===== src/rtl/inst_fetch_if.sv =====
// Instruction-fetch bundle: ROM address/data, decode handshake and the IR
// issued to decode. The master side is the fetch unit.
interface inst_fetch_if #(
    parameter int unsigned InstAddrBus  = 32,
    parameter int unsigned InstBusWidth = 32
);
    logic [InstAddrBus-1:0]  address;
    logic [InstBusWidth-1:0] inst;
    logic                    stall;
    logic                    skip;
    logic                    jump;
    logic [InstAddrBus-1:0]  jumpTarget;
    logic                    halt;
    logic                    resume;
    logic                    restart;
    logic [InstBusWidth-1:0] ir;
    logic                    irValid;
    logic [InstAddrBus-1:0]  irPc;
    logic                    halted;

    modport master (
        output address, ir, irValid, irPc, halted,
        input  inst, stall, skip, jump, jumpTarget, halt, resume, restart
    );

    modport slave (
        input  address, ir, irValid, irPc, halted,
        output inst, stall, skip, jump, jumpTarget, halt, resume, restart
    );
endinterface


===== src/rtl/inst_fetch.sv =====
// Instruction fetch: drives the PC to a combinational ROM, captures the word
// into the IR, and handles stall, skip-next, jump and halt/resume.
module inst_fetch #(
    parameter int unsigned          InstAddrBus  = 32,
    parameter int unsigned          InstBusWidth = 32,
    parameter logic [InstAddrBus-1:0] ResetPc    = '0
) (
    input  logic          clk,
    input  logic          rst,
    inst_fetch_if.master  bus
);

    typedef enum logic [1:0] {
        START = 2'd0,
        RUN   = 2'd1,
        HALT  = 2'd2
    } state_t;

    state_t                  state_q, state_d;
    logic [InstAddrBus-1:0]  pc_q, pc_d;
    logic [InstBusWidth-1:0] ir_q, ir_d;
    logic                    ir_valid_q, ir_valid_d;
    logic [InstAddrBus-1:0]  ir_pc_q, ir_pc_d;
    logic                    halted_q, halted_d;

    function automatic logic [InstAddrBus-1:0] next_pc(input logic [InstAddrBus-1:0] pc);
        return pc + InstAddrBus'(1);
    endfunction

    always_comb begin
        state_d    = state_q;
        pc_d       = pc_q;
        ir_d       = ir_q;
        ir_valid_d = ir_valid_q;
        ir_pc_d    = ir_pc_q;
        halted_d   = halted_q;

        unique case (state_q)
            START: begin
                // One settling cycle for the ROM at ResetPc; halt is not honoured yet.
                state_d = RUN;
            end
            RUN: begin
                if (bus.jump) begin
                    pc_d       = bus.jumpTarget;
                    ir_d       = '0;
                    ir_valid_d = 1'b0;
                end else if (bus.skip) begin
                    // PC already points one past the IR; stepping it drops that word.
                    pc_d       = next_pc(pc_q);
                    ir_d       = '0;
                    ir_valid_d = 1'b0;
                end else if (bus.halt) begin
                    state_d    = HALT;
                    halted_d   = 1'b1;
                    ir_d       = '0;
                    ir_valid_d = 1'b0;
                end else if (!bus.stall) begin
                    ir_d       = bus.inst;
                    ir_pc_d    = pc_q;
                    ir_valid_d = 1'b1;
                    pc_d       = next_pc(pc_q);
                end
            end
            HALT: begin
                ir_d       = '0;
                ir_valid_d = 1'b0;
                if (bus.resume) begin
                    state_d  = RUN;
                    halted_d = 1'b0;
                    if (bus.restart) begin
                        pc_d = ResetPc;
                    end
                end
            end
            default: begin
                state_d = START;
            end
        endcase
    end

    always_ff @(posedge clk) begin
        if (rst) begin
            state_q    <= START;
            pc_q       <= ResetPc;
            ir_q       <= '0;
            ir_valid_q <= 1'b0;
            ir_pc_q    <= '0;
            halted_q   <= 1'b0;
        end else begin
            state_q    <= state_d;
            pc_q       <= pc_d;
            ir_q       <= ir_d;
            ir_valid_q <= ir_valid_d;
            ir_pc_q    <= ir_pc_d;
            halted_q   <= halted_d;
        end
    end

    assign bus.address = pc_q;
    assign bus.ir      = ir_q;
    assign bus.irValid = ir_valid_q;
    assign bus.irPc    = ir_pc_q;
    assign bus.halted  = halted_q;

endmodule

===== src/flat_wrapper.sv =====
// flat-port wrapper written by rule: the top's interface ports become plain ports
module inst_fetch_flat 
#(
    parameter int unsigned          InstAddrBus  = 32,
    parameter int unsigned          InstBusWidth = 32,
    parameter logic [InstAddrBus-1:0] ResetPc    = '0
)
  (clk, rst, bus_address, bus_ir, bus_irValid, bus_irPc, bus_halted, bus_inst, bus_stall, bus_skip, bus_jump, bus_jumpTarget, bus_halt, bus_resume, bus_restart);
  inst_fetch_if #(.InstAddrBus(InstAddrBus), .InstBusWidth(InstBusWidth)) bus_i ();
  input  logic clk;
  input  logic rst;
  output wire logic [$bits(bus_i.address)-1:0] bus_address;
  output wire logic [$bits(bus_i.ir)-1:0] bus_ir;
  output wire logic [$bits(bus_i.irValid)-1:0] bus_irValid;
  output wire logic [$bits(bus_i.irPc)-1:0] bus_irPc;
  output wire logic [$bits(bus_i.halted)-1:0] bus_halted;
  input wire logic [$bits(bus_i.inst)-1:0] bus_inst;
  input wire logic [$bits(bus_i.stall)-1:0] bus_stall;
  input wire logic [$bits(bus_i.skip)-1:0] bus_skip;
  input wire logic [$bits(bus_i.jump)-1:0] bus_jump;
  input wire logic [$bits(bus_i.jumpTarget)-1:0] bus_jumpTarget;
  input wire logic [$bits(bus_i.halt)-1:0] bus_halt;
  input wire logic [$bits(bus_i.resume)-1:0] bus_resume;
  input wire logic [$bits(bus_i.restart)-1:0] bus_restart;
  assign bus_address = bus_i.address;
  assign bus_ir = bus_i.ir;
  assign bus_irValid = bus_i.irValid;
  assign bus_irPc = bus_i.irPc;
  assign bus_halted = bus_i.halted;
  assign bus_i.inst = bus_inst;
  assign bus_i.stall = bus_stall;
  assign bus_i.skip = bus_skip;
  assign bus_i.jump = bus_jump;
  assign bus_i.jumpTarget = bus_jumpTarget;
  assign bus_i.halt = bus_halt;
  assign bus_i.resume = bus_resume;
  assign bus_i.restart = bus_restart;
  inst_fetch #(.InstAddrBus(InstAddrBus), .InstBusWidth(InstBusWidth), .ResetPc(ResetPc)) u_core (.clk(clk), .rst(rst), .bus(bus_i));
endmodule

===== config.mk =====
export PLATFORM = asap7
export DESIGN_NAME = inst_fetch_flat
export DESIGN_NICKNAME = d
export VERILOG_FILES = /design/src/rtl/inst_fetch_if.sv /design/src/rtl/inst_fetch.sv /design/src/flat_wrapper.sv
export SDC_FILE = /design/constraint.sdc
export NUM_CORES = 1
export LEC_CHECK = 0
export BUFFER_PORTS_ARGS = -buffer_cell BUFx2_ASAP7_75t_R
export CORE_MARGIN = 1
export CORE_UTILIZATION = 57
export CORNER = BC
export CTS_CLUSTER_SIZE = 14
export DETAILED_ROUTE_END_ITERATION = 12
export HOLD_SLACK_MARGIN = 3.0
export PLACE_DENSITY_LB_ADDON = 0.1
export REMOVE_ABC_BUFFERS = 1
export SETUP_SLACK_MARGIN = 10.0
export SLEW_MARGIN = 20
export SYNTH_ARGS = -nofsm -noshare
export SYNTH_HDL_FRONTEND = slang
export SYNTH_SLANG_ARGS = --single-unit

===== constraint.sdc =====
# times in ps, capacitances in fF
create_clock -name clk -period 358 [get_ports clk]
set_input_delay 35.8 -clock clk [delete_from_list [all_inputs] [get_ports clk]]
set_output_delay 35.8 -clock clk [all_outputs]
set_load 3 [all_outputs]

==> metrics.txt, run 1 <==
Port Buffers=169; dpl cells=around 850; Tmin final=291 ps; FP Rows=41; Mean Syn Cell Area=0.118 µm²; crit path max fanout=14; status=finished, final reports clean; GP Congestion=0.566; H-tree levels=3; vias=just over 6,000; synthesized area=74.2 µm²; placed wire-length estimate=1.20 mm; fmax=3430 MHz; Fin. Hold Viols=0; #FFs+latches synth=100; Switch Pwr=around 230 µW; synth unique cells=24; Die W=roughly 13 µm; Die Footprint=180 µm²; DRC Markers=0; Synth warnings=1; XOR/XNOR Fraction of Synth Area=0.432%; Worst Path Required=between 400 and 500 ps; Worst R2R Setup Slack=67 ps; CP max stage cell=OR5x1; Crit Path Class=flip-flop to flip-flop; Yosys top cell by area=DFFHQNx1; top cells by area, synth=DFFHQNx1 (39%), AO21x1 (7.2%), OA211x2 (6.8%); number of global-route vias before repair=between 5,000 and 6,000; clk slew on worst S/H paths=22 ps; Worst slew margin=44.3%; Arr. time, crit path=339 ps; Layout Skew=3.57 ps; worst-path cell chain=OR5x1 -> OR5x1 -> OR3x1 -> OR5x1 -> OA21x2 -> OA211x2; core area=approximately 130 µm²; CTS tree=done; main combinational cell family by area after synthesis=compound AO/OA/AOI/OAI gates; most frequent CP cell=OR5x1; HP Class=primary input to flip-flop; PostCTS Resize Cnt=0; Sequential Power Share=51.6%; post-DR wirelength/cell=between 1.5 and 2 µm; Max-Cap Viols=0; fin crit share=~80%; Worst setup EP type=flip-flop; first-pass GRT wire length=2.61 mm; GRT overflow=0; final instance area=just under 90 µm²; net switching share of the total power=26.1%; total global-route track usage=11.1%; cell area power density=between 9000 and 10,000 nW/µm²; remaining antenna violation count=0; clock latency at the later pin of the worst-skew pair=49 ps; Compound-Gate Fraction of Synth Area=25.8%; register area share after synthesis=between 30% and 40%; Iter 0 DRT Violations=roughly 170; initial core utilization=between 50% and 60%; DRT Pass-1 Iters=4; Final #Nets=848; largest net degree at the start of global routing=49; Max Buffers Root-to-Sink=2; max-slew violations=0; Int Power=646 µW; area post-placement=around 86 µm²; Setup-failing EPs final=0; adder-cell share of the synthesized area=0%; post-route insts no fill=863; clk sinks=100; Leak Pwr=approximately 0.058 µW; Comb power frac=15.4%; root buf cell=BUFx4; Post-Route WL=1.66 mm; number of antenna cells inserted=0; crit-path max cell delay=65 ps; Fin Setup TNS=0 ps; Die Y=13.4 µm; Cells after Synth=631; Num CTS Buffers=9; layout cell share with drive strength beyond 1=40.5%; Synth top area share=39.3%; Startpoint Class=flip-flop; # IOs=170; synth-to-layout area growth=19.6%; worst vdd ir=around 4300 µV; RSZ-0062 raised after global routing=no; clock power share=33.0%; worst-margin pin slew=178 ps; post-synthesis simple-gate area fraction=23.4%; via/cell ratio=7.09
## state kept, by name (all words and copies together), names as in the netlist
name                flops
u_core.bus.halted       1
u_core.bus.ir          32
u_core.bus.irValid      1
u_core.state_q          2
u_core.bus.address     32
u_core.bus.irPc        32
## synthesized netlist by cell type
cell,count
OR3x1,22
OR4x1,15
AOI22x1,2
INVx1,111
OAI21x1,11
OA211x2,43
NAND2x1,43
AO22x1,5
AO221x1,4
OA21x2,21
OR2x2,6
NOR2x1,44
BUFx3,1
AND3x1,7
XNOR2x2,2
DFFHQNx1,100
AOI21x1,4
OR5x1,6
AO32x1,26
BUFx2,45
AO21x1,61
AND4x1,4
AOI211x1,2
AND2x2,46
## worst max-delay path, delay by kind of cell, from the launching register on
family,cells,cell delay [ps]
and+or+nand+nor,4,190
AOI/OAI and AO/OA,2,41
DFF,1,55
## what timing repair did
item                                   4_1_cts  5_1_grt
setup buffers                                0        0
setup endpoints to repair                    0        0
endpoints found under the hold margin        0        2
hold buffers                                 0        2
## layout by cell type, fill, tap and decap left out, types with 3 or more instances in the layout
cell and n:
AND2x2 46, AND3x1 7, AND4x1 3, AO21x1 61
AO221x1 4, AO22x1 5, AO32x1 26, AOI21x1 4
BUFx2 174, BUFx3 7, BUFx4 9, DFFHQNx1 100
INVx1 110, NAND2x1 43, NOR2x1 44, OA211x2 43
OA21x2 21, OAI21x1 11, OR2x2 6, OR3x1 22
OR4x1 15, OR5x1 6
## worst paths after layout
| kind | startpoint | cells after the start | endpoint |
|---|---|---|---|
| max | u_core.bus.address[1] | 6 | u_core.bus.address[28] |
| min | rst | 2 | u_core.state_q[1] |
| max reg2reg | u_core.bus.address[1] | 6 | u_core.bus.address[28] |
| min reg2reg | u_core.bus.halted | 2 | u_core.bus.halted |
## power by group through the flow
stage / registers, µW / logic, µW / clock network, µW
floorplan: 466 / 89.0 / 0
global placement: 467 / 132 / 0
detailed placement: 468 / 133 / 0
CTS: 451 / 134 / 292
global route: 452 / 140 / 302
finish: 451 / 134 / 289
## final cells by class
type	count	area, µm²
fill	699	36.8
clock inverter	1	0.102
sequential	100	29.2
multi-input combinational	374	36.8
clock buffer	15	2.04
inverter	111	4.87
timing repair buffer	180	13.4
tap	82	2.39
## logic make-up (layout without fill, tap and decap cells)
group	after synthesis	in the layout
AO/OA/AOI/OAI	179	179
AND/OR/NAND/NOR	193	193
buffers and inverters	157	307
flip-flops	100	100
XOR/XNOR	2	2
## per-layer routing
layer | vias to the layer above | track usage [%] | wire, µm
M1 | 2405 | - | -
M2 | 3150 | 24.8 | 614
M3 | 464 | 21.0 | 759
M4 | 100 | 4.06 | 199
M5 | 0 | 4.75 | 89
M6 | 0 | 0 | 0
M7 | - | 0 | 0
## through the flow
stage	utilization (%)	power (µW)	setup WS (ps)	hold WS, ps
final	70.7	874	66.8	6.32
after global routing	70.7	894	60.7	4.03
after CTS	70.6	876	69.5	3.33
after detailed placement	68.9	601	65.6	47.9
after global placement	68.9	599	69.4	47.7
after floorplan	-	555	-33.5	30.5
Note: power is estimated with default switching activity, not from simulation.
==> run 2: changes to the inputs <==
--- a/config.mk
+++ b/config.mk
@@ -7,7 +7,7 @@
 export LEC_CHECK = 0
 export BUFFER_PORTS_ARGS = -buffer_cell BUFx2_ASAP7_75t_R
 export CORE_MARGIN = 1
-export CORE_UTILIZATION = 57
+export CORE_UTILIZATION = 53
 export CORNER = BC
 export CTS_CLUSTER_SIZE = 14
 export DETAILED_ROUTE_END_ITERATION = 12
==> constraint.sdc (replaced) <==
# times in ps, capacitances in fF
create_clock -name clk -period 270 [get_ports clk]
set_input_delay 27 -clock clk [delete_from_list [all_inputs] [get_ports clk]]
set_output_delay 27 -clock clk [all_outputs]
set_load 3 [all_outputs]
==> run 2 against run 1 <==
Effect of this change: clock skew down 0.28 ps; register-to-register slack lost 46 ps; combinational power increased by 51%; critical path type unchanged; largest cell class unchanged; largest power group unchanged.
==> metrics.txt, run 2 (synthesis results as in run 1) <==
status=finished, final reports clean (unchanged); via/cell ratio=6.74 (was 7.09); initial core utilization=54.3% (was 59.1%); routed wire length on M4=206 µm (was 199 µm); Leak Pwr=0.0619 µW (was 0.0575 µW); HP Class=primary input to flip-flop (unchanged); fin crit share=92.2% (was 81.4%); Max-Cap Viols=0 (unchanged); worst vdd ir=5140 µV (was 4280 µV); post-DR wirelength/cell=1.84 µm (was 1.93 µm); vias=6,220 (was 6,119); Post-Route WL=1.70 mm (was 1.66 mm); layout cell share with drive strength beyond 1=44.6% (was 40.5%); H-tree levels=3 (unchanged); DR top layer=M5 (unchanged); fmax=4020 MHz (was 3430 MHz); synth-to-layout area growth=26.1% (was 19.6%); first-pass GRT wire length=2.73 mm (was 2.61 mm); Die W=13.8 µm (was 13.4 µm); Tmin final=249 ps (was 291 ps); worst-margin pin slew=86.6 ps (was 178 ps); pre-CTS WS=10.7 ps (was 65.6 ps); Iter 0 DRT Violations=85 (was 167); Worst slew margin=72.9% (was 44.3%); clock latency at the later pin of the worst-skew pair=49 ps (about the same); Num CTS Buffers=9 (unchanged); max-slew violations=0 (unchanged); most frequent cells in the layout=BUFx2 (211), INVx1 (110), DFFHQNx1 (100) (was BUFx2 (174), INVx1 (110), DFFHQNx1 (100)); worst-path cell chain=OR5x1 -> OR5x2 -> OR3x1 -> OR5x1 -> OA21x2 -> OA211x2 (was OR5x1 -> OR5x1 -> OR3x1 -> OR5x1 -> OA21x2 -> OA211x2); root buf cell=BUFx4 (unchanged); Worst setup EP type=flip-flop (unchanged); Post-CTS Setup Bufs=0 (unchanged); number of global-route vias before repair=5,926 (was 5,664); FP Rows=43 (was 41); M2 wire length=649 µm (was 614 µm); CTS tree=done (unchanged); Max Buffers Root-to-Sink=2 (unchanged); GP Congestion=0.568 (was 0.566); remaining antenna violation count=0 (unchanged); placed wire-length estimate=1.25 mm (was 1.20 mm); crit-path max cell delay=53 ps (was 65 ps); core area=137 µm² (was 126 µm²); clk sinks=100 (unchanged); final worst slack=21.0 ps (was 66.8 ps); Startpoint Class=flip-flop (unchanged); Final #Nets=905 (was 848); Setup-failing EPs final=0 (unchanged); cell area power density=12,800 nW/µm² (was 9840 nW/µm²); Die Footprint=191 µm² (was 180 µm²); M3 routed WL=781 µm (was 759 µm); Fin. Hold Viols=0 (unchanged); CP max stage cell=OR5x2 (was OR5x1); Reg area=29.2 µm² (unchanged); # IOs=170 (unchanged); DRT Pass-1 Iters=4 (unchanged); Die Y=13.8 µm (was 13.4 µm); total power=1200 µW (was 874 µW); DRC Markers=0 (unchanged); number of antenna cells inserted=0 (unchanged); multi-input logic area=36.8 µm² (about the same); Fin Hold WS=5.04 ps (was 6.32 ps); largest net degree at the start of global routing=51 (was 49); fillcell total=805 (was 699); most common cell after layout, fill and taps aside=BUFx2 (unchanged); Crit Path Class=flip-flop to flip-flop (unchanged); total global-route track usage=10.8% (was 11.1%); clk slew on worst S/H paths=22 ps (about the same); Arr. time, crit path=297 ps (was 339 ps); most frequent CP cell=OR5x1 (unchanged); Port Buffers=169 (unchanged); crit path max fanout=11 (was 14); GRT overflow=0 (unchanged); RSZ-0062 raised after global routing=no (unchanged); Layout Skew=3.29 ps (was 3.57 ps); Worst Path Required=318 ps (was 406 ps)
run 2: worst max-delay path: cells and delay by family, from the launching register on:
family	cells	cell delay (ps)
and+or+nand+nor	4	164
AOI/OAI and AO/OA	2	41
DFF	1	40
run 2: final timing paths:
path / start / endpoint / slack, ps / cells after the start
setup reg to reg: u_core.bus.address[4] / u_core.bus.address[28] / 21 / 6
setup / recovery: u_core.bus.address[4] / u_core.bus.address[28] / 21 / 6
hold / removal: bus_jumpTarget[17] / u_core.bus.address[17] / 5 / 4
hold reg to reg: u_core.bus.halted / u_core.bus.halted / 48 / 2
run 2: cell type report:
type	count	area share (%)
Multi-Input combinational cell	374	39.4
Sequential cell	100	31.2
Timing Repair Buffer	237	19.1
Inverter	111	5.20
Tap cell	86	2.68
Clock buffer	14	2.37
Clock inverter	1	0.0779
run 2: what timing repair did:
action	CTS	global route
hold buffers	41	0
resized for setup	0	1
endpoints found under the setup margin	0	1
endpoints found under the hold margin	40	0
run 2: layer usage:
layer / vias up / GRT usage [%]
M5: 0 / 3.53
M6: 0 / 0
M2: 3163 / 24.6
M3: 449 / 20.8
M1: 2518 / -
M7: - / 0
M4: 90 / 3.81
run 2: power breakdown:
| group | internal (µW) | switching, µW |
|---|---|---|
| clock | 218 | 186 |
| combinational | 97.8 | 104 |
| sequential | 577 | 16.5 |
| total | 893 | 306 |
run 2: stage by stage:
step                      setup TNS [ps]  instances  area (µm²)  utilization, %
after CTS                              0        923        93.6            68.5
after floorplan                    -7285        585        70.8               -
final                                  0        923        93.6            68.5
after detailed placement               0        867        88.3            64.6
after global routing                   0        923        93.6            68.5
after global placement                 0        867        88.3            64.6
==> run 3: changes to the inputs <==
--- a/config.mk
+++ b/config.mk
@@ -7,8 +7,9 @@
 export LEC_CHECK = 0
 export BUFFER_PORTS_ARGS = -buffer_cell BUFx2_ASAP7_75t_R
 export CORE_MARGIN = 1
-export CORE_UTILIZATION = 53
+export CORE_UTILIZATION = 55
 export CORNER = BC
+export CTS_BUF_LIST = BUFx8_ASAP7_75t_R
 export CTS_CLUSTER_SIZE = 14
 export DETAILED_ROUTE_END_ITERATION = 12
 export HOLD_SLACK_MARGIN = 3.0
==> run 3 against run 2 <==
Effect of this change: clock power fell by 5.0%; power shrank 2.6%; sequential share of layout area rose by 1.3 points; cell count fell by 5.2%; critical path depth up 1; cell area down 3.9%; combinational power is 8% lower; non-clock buffer count down 46; count of clock-buffer cells in the layout down 3; worst setup slack better by 1.7 ps; largest cell class unchanged.
==> metrics.txt, run 3 (synthesis results as in run 1) <==
Die Y=13.6 µm (was 13.8 µm); Post-CTS Setup Bufs=0 (unchanged); fmax=4040 MHz (was 4020 MHz); post-layout util=68.6% (was 68.5%); most frequent cells in the layout=BUFx2 (169), INVx1 (110), DFFHQNx1 (100) (was BUFx2 (211), INVx1 (110), DFFHQNx1 (100)); worst-margin pin slew=93.1 ps (was 86.6 ps); clock power share=32.9% (was 33.7%); status=finished, final reports clean (unchanged); M2 wire length=632 µm (was 649 µm); Num CTS Buffers=9 (unchanged); vias=6,096 (was 6,220); net switching share of the total power=26.5% (was 25.5%); Setup-failing EPs final=0 (unchanged); family with the most delay on the worst path=simple AND/OR/NAND/NOR gates (unchanged); Fin. Hold Viols=0 (unchanged); root buf cell=BUFx8 (was BUFx4); PostCTS Resize Cnt=0 (unchanged); H-tree levels=3 (unchanged); initial core utilization=56.6% (was 54.3%); crit-path max cell delay=51 ps (was 53 ps); max-slew violations=0 (unchanged); Worst Path Required=300 ps (was 318 ps); Startpoint Class=flip-flop (unchanged); RSZ-0062 raised after global routing=no (unchanged); Max-Cap Viols=0 (unchanged); placed wire-length estimate=1.22 mm (was 1.25 mm); total global-route track usage=11.1% (was 10.8%); Worst Hold Path Cells=3 (was 4); fillcell total=730 (was 805); R2R cell count=7 (was 6); Int Power=859 µW (was 893 µW); Arr. time, crit path=277 ps (was 297 ps); routed wire length on M4=207 µm (was 206 µm); HP Class=primary input to flip-flop (unchanged); Switch Pwr=309 µW (was 306 µW); most common cell after layout, fill and taps aside=BUFx2 (unchanged); via/cell ratio=6.97 (was 6.74); Fin Setup TNS=0 ps (unchanged); most frequent CP cell=OR5x1 (unchanged); Leak Pwr=0.0592 µW (was 0.0619 µW); first-pass GRT wire length=2.67 mm (was 2.73 mm); Sequential Power Share=51.2% (was 49.5%); Iter 0 DRT Violations=135 (was 85); number of antenna cells inserted=0 (unchanged); Layout Skew=3.28 ps (was 3.29 ps); Worst setup EP type=flip-flop (unchanged); Worst slew margin=70.9% (was 72.9%); GP Congestion=0.559 (was 0.568); clock latency at the later pin of the worst-skew pair=43 ps (was 49 ps); Tmin final=247 ps (was 249 ps); DRT Pass-1 Iters=4 (unchanged); Crit Path Class=flip-flop to flip-flop (unchanged); synth-to-layout area growth=21.1% (was 26.1%); layout cell share with drive strength beyond 1=41.2% (was 44.6%); clk slew on worst S/H paths=15 ps (was 22 ps); clk sinks=100 (unchanged); number of global-route vias before repair=5,781 (was 5,926); GRT overflow=0 (unchanged); FP Rows=42 (was 43); Post-Route WL=1.66 mm (was 1.70 mm); Die W=13.6 µm (was 13.8 µm); crit path max fanout=8 (was 11); core area=131 µm² (was 137 µm²); Comb power frac=15.9% (was 16.8%); Die Footprint=185 µm² (was 191 µm²); fin crit share=91.6% (was 92.2%); CTS tree=done (unchanged); Final #Nets=859 (was 905); cell area power density=13,000 nW/µm² (was 12,800 nW/µm²); cts hold-fix bufs=0 (was 41); # IOs=170 (unchanged); largest net degree at the start of global routing=56 (was 51); M3 routed WL=739 µm (was 781 µm); CP max stage cell=OR5x1 (was OR5x2); Worst path depth=7 (was 6); Crit path buffers/inverters=1 (was 0); worst-path cell chain=OR5x1 -> OR5x1 -> BUFx3 -> OR2x2 -> OR5x1 -> AO21x1 -> AOI21x1 (was OR5x1 -> OR5x2 -> OR3x1 -> OR5x1 -> OA21x2 -> OA211x2); post-DR wirelength/cell=1.90 µm (was 1.84 µm); Port Buffers=169 (unchanged); DRC Markers=0 (unchanged); worst vdd ir=4780 µV (was 5140 µV); remaining antenna violation count=0 (unchanged); Max Buffers Root-to-Sink=2 (unchanged); DR top layer=M5 (unchanged)
-- run 3: cell types whose count changed in the layout (fill, tap and decap cells not counted), moves of 3 or more --
| cell | before | now |
|---|---|---|
| BUFx4 | 9 | 0 |
| BUFx8 | 0 | 11 |
| BUFx2 | 211 | 169 |
| BUFx3 | 23 | 20 |
-- run 3: final cells by class --
| cell class | count | area, µm² | area share (%) |
|---|---|---|---|
| multi-input cells | 374 | 36.8 | 41.0 |
| flip-flops and latches | 100 | 29.2 | 32.4 |
| repair buffers | 191 | 14.4 | 16.0 |
| inverters | 111 | 4.87 | 5.42 |
| well taps | 84 | 2.45 | 2.73 |
| clock buffers | 11 | 1.92 | 2.14 |
| clock inverters | 4 | 0.292 | 0.324 |
-- run 3: path summary, 6_finish.rpt --
check / slack [ps] / from / endpoint
setup / recovery: 23 / u_core.bus.address[3] / u_core.bus.address[17]
hold / removal: 5 / bus_jumpTarget[16] / u_core.bus.address[16]
setup reg to reg: 23 / u_core.bus.address[3] / u_core.bus.address[17]
hold reg to reg: 50 / u_core.bus.halted / u_core.bus.halted
-- run 3: power by group through the flow --
stage / Combinational (µW) / Sequential [µW] / Clock, µW
finish: 186 / 598 / 384
global route: 194 / 599 / 403
CTS: 186 / 598 / 388
detailed placement: 185 / 617 / 0
global placement: 184 / 616 / 0
floorplan: 118 / 617 / 0
-- run 3: worst reg2reg max path, stage delays in order (launching register included) --
cell	delay, ps
DFFHQNx1	38
OR5x1	37
OR5x1	51
BUFx3	27
OR2x2	22
OR5x1	34
AO21x1	18
AOI21x1	8
-- run 3: routing by layer --
metal / vias to the layer above / global-route usage [%]
M3: 461 / 21.2
M1: 2426 / -
M4: 94 / 3.91
M7: - / 0
M2: 3115 / 25.3
M5: 0 / 4.25
M6: 0 / 0
-- run 3: through the flow --
stage	hold WS [ps]	cells	total power, µW	area, µm²	worst slack (ps)
2_1_floorplan	21.7	585	735	70.8	-113
3_3_place_gp	48.8	860	800	87.7	22.0
3_5_place_dp	48.3	860	802	87.7	20.4
4_1_cts	3.36	875	1170	89.9	24.9
5_1_grt	4.03	875	1200	89.9	18.2
6_report	4.62	875	1170	89.9	22.7
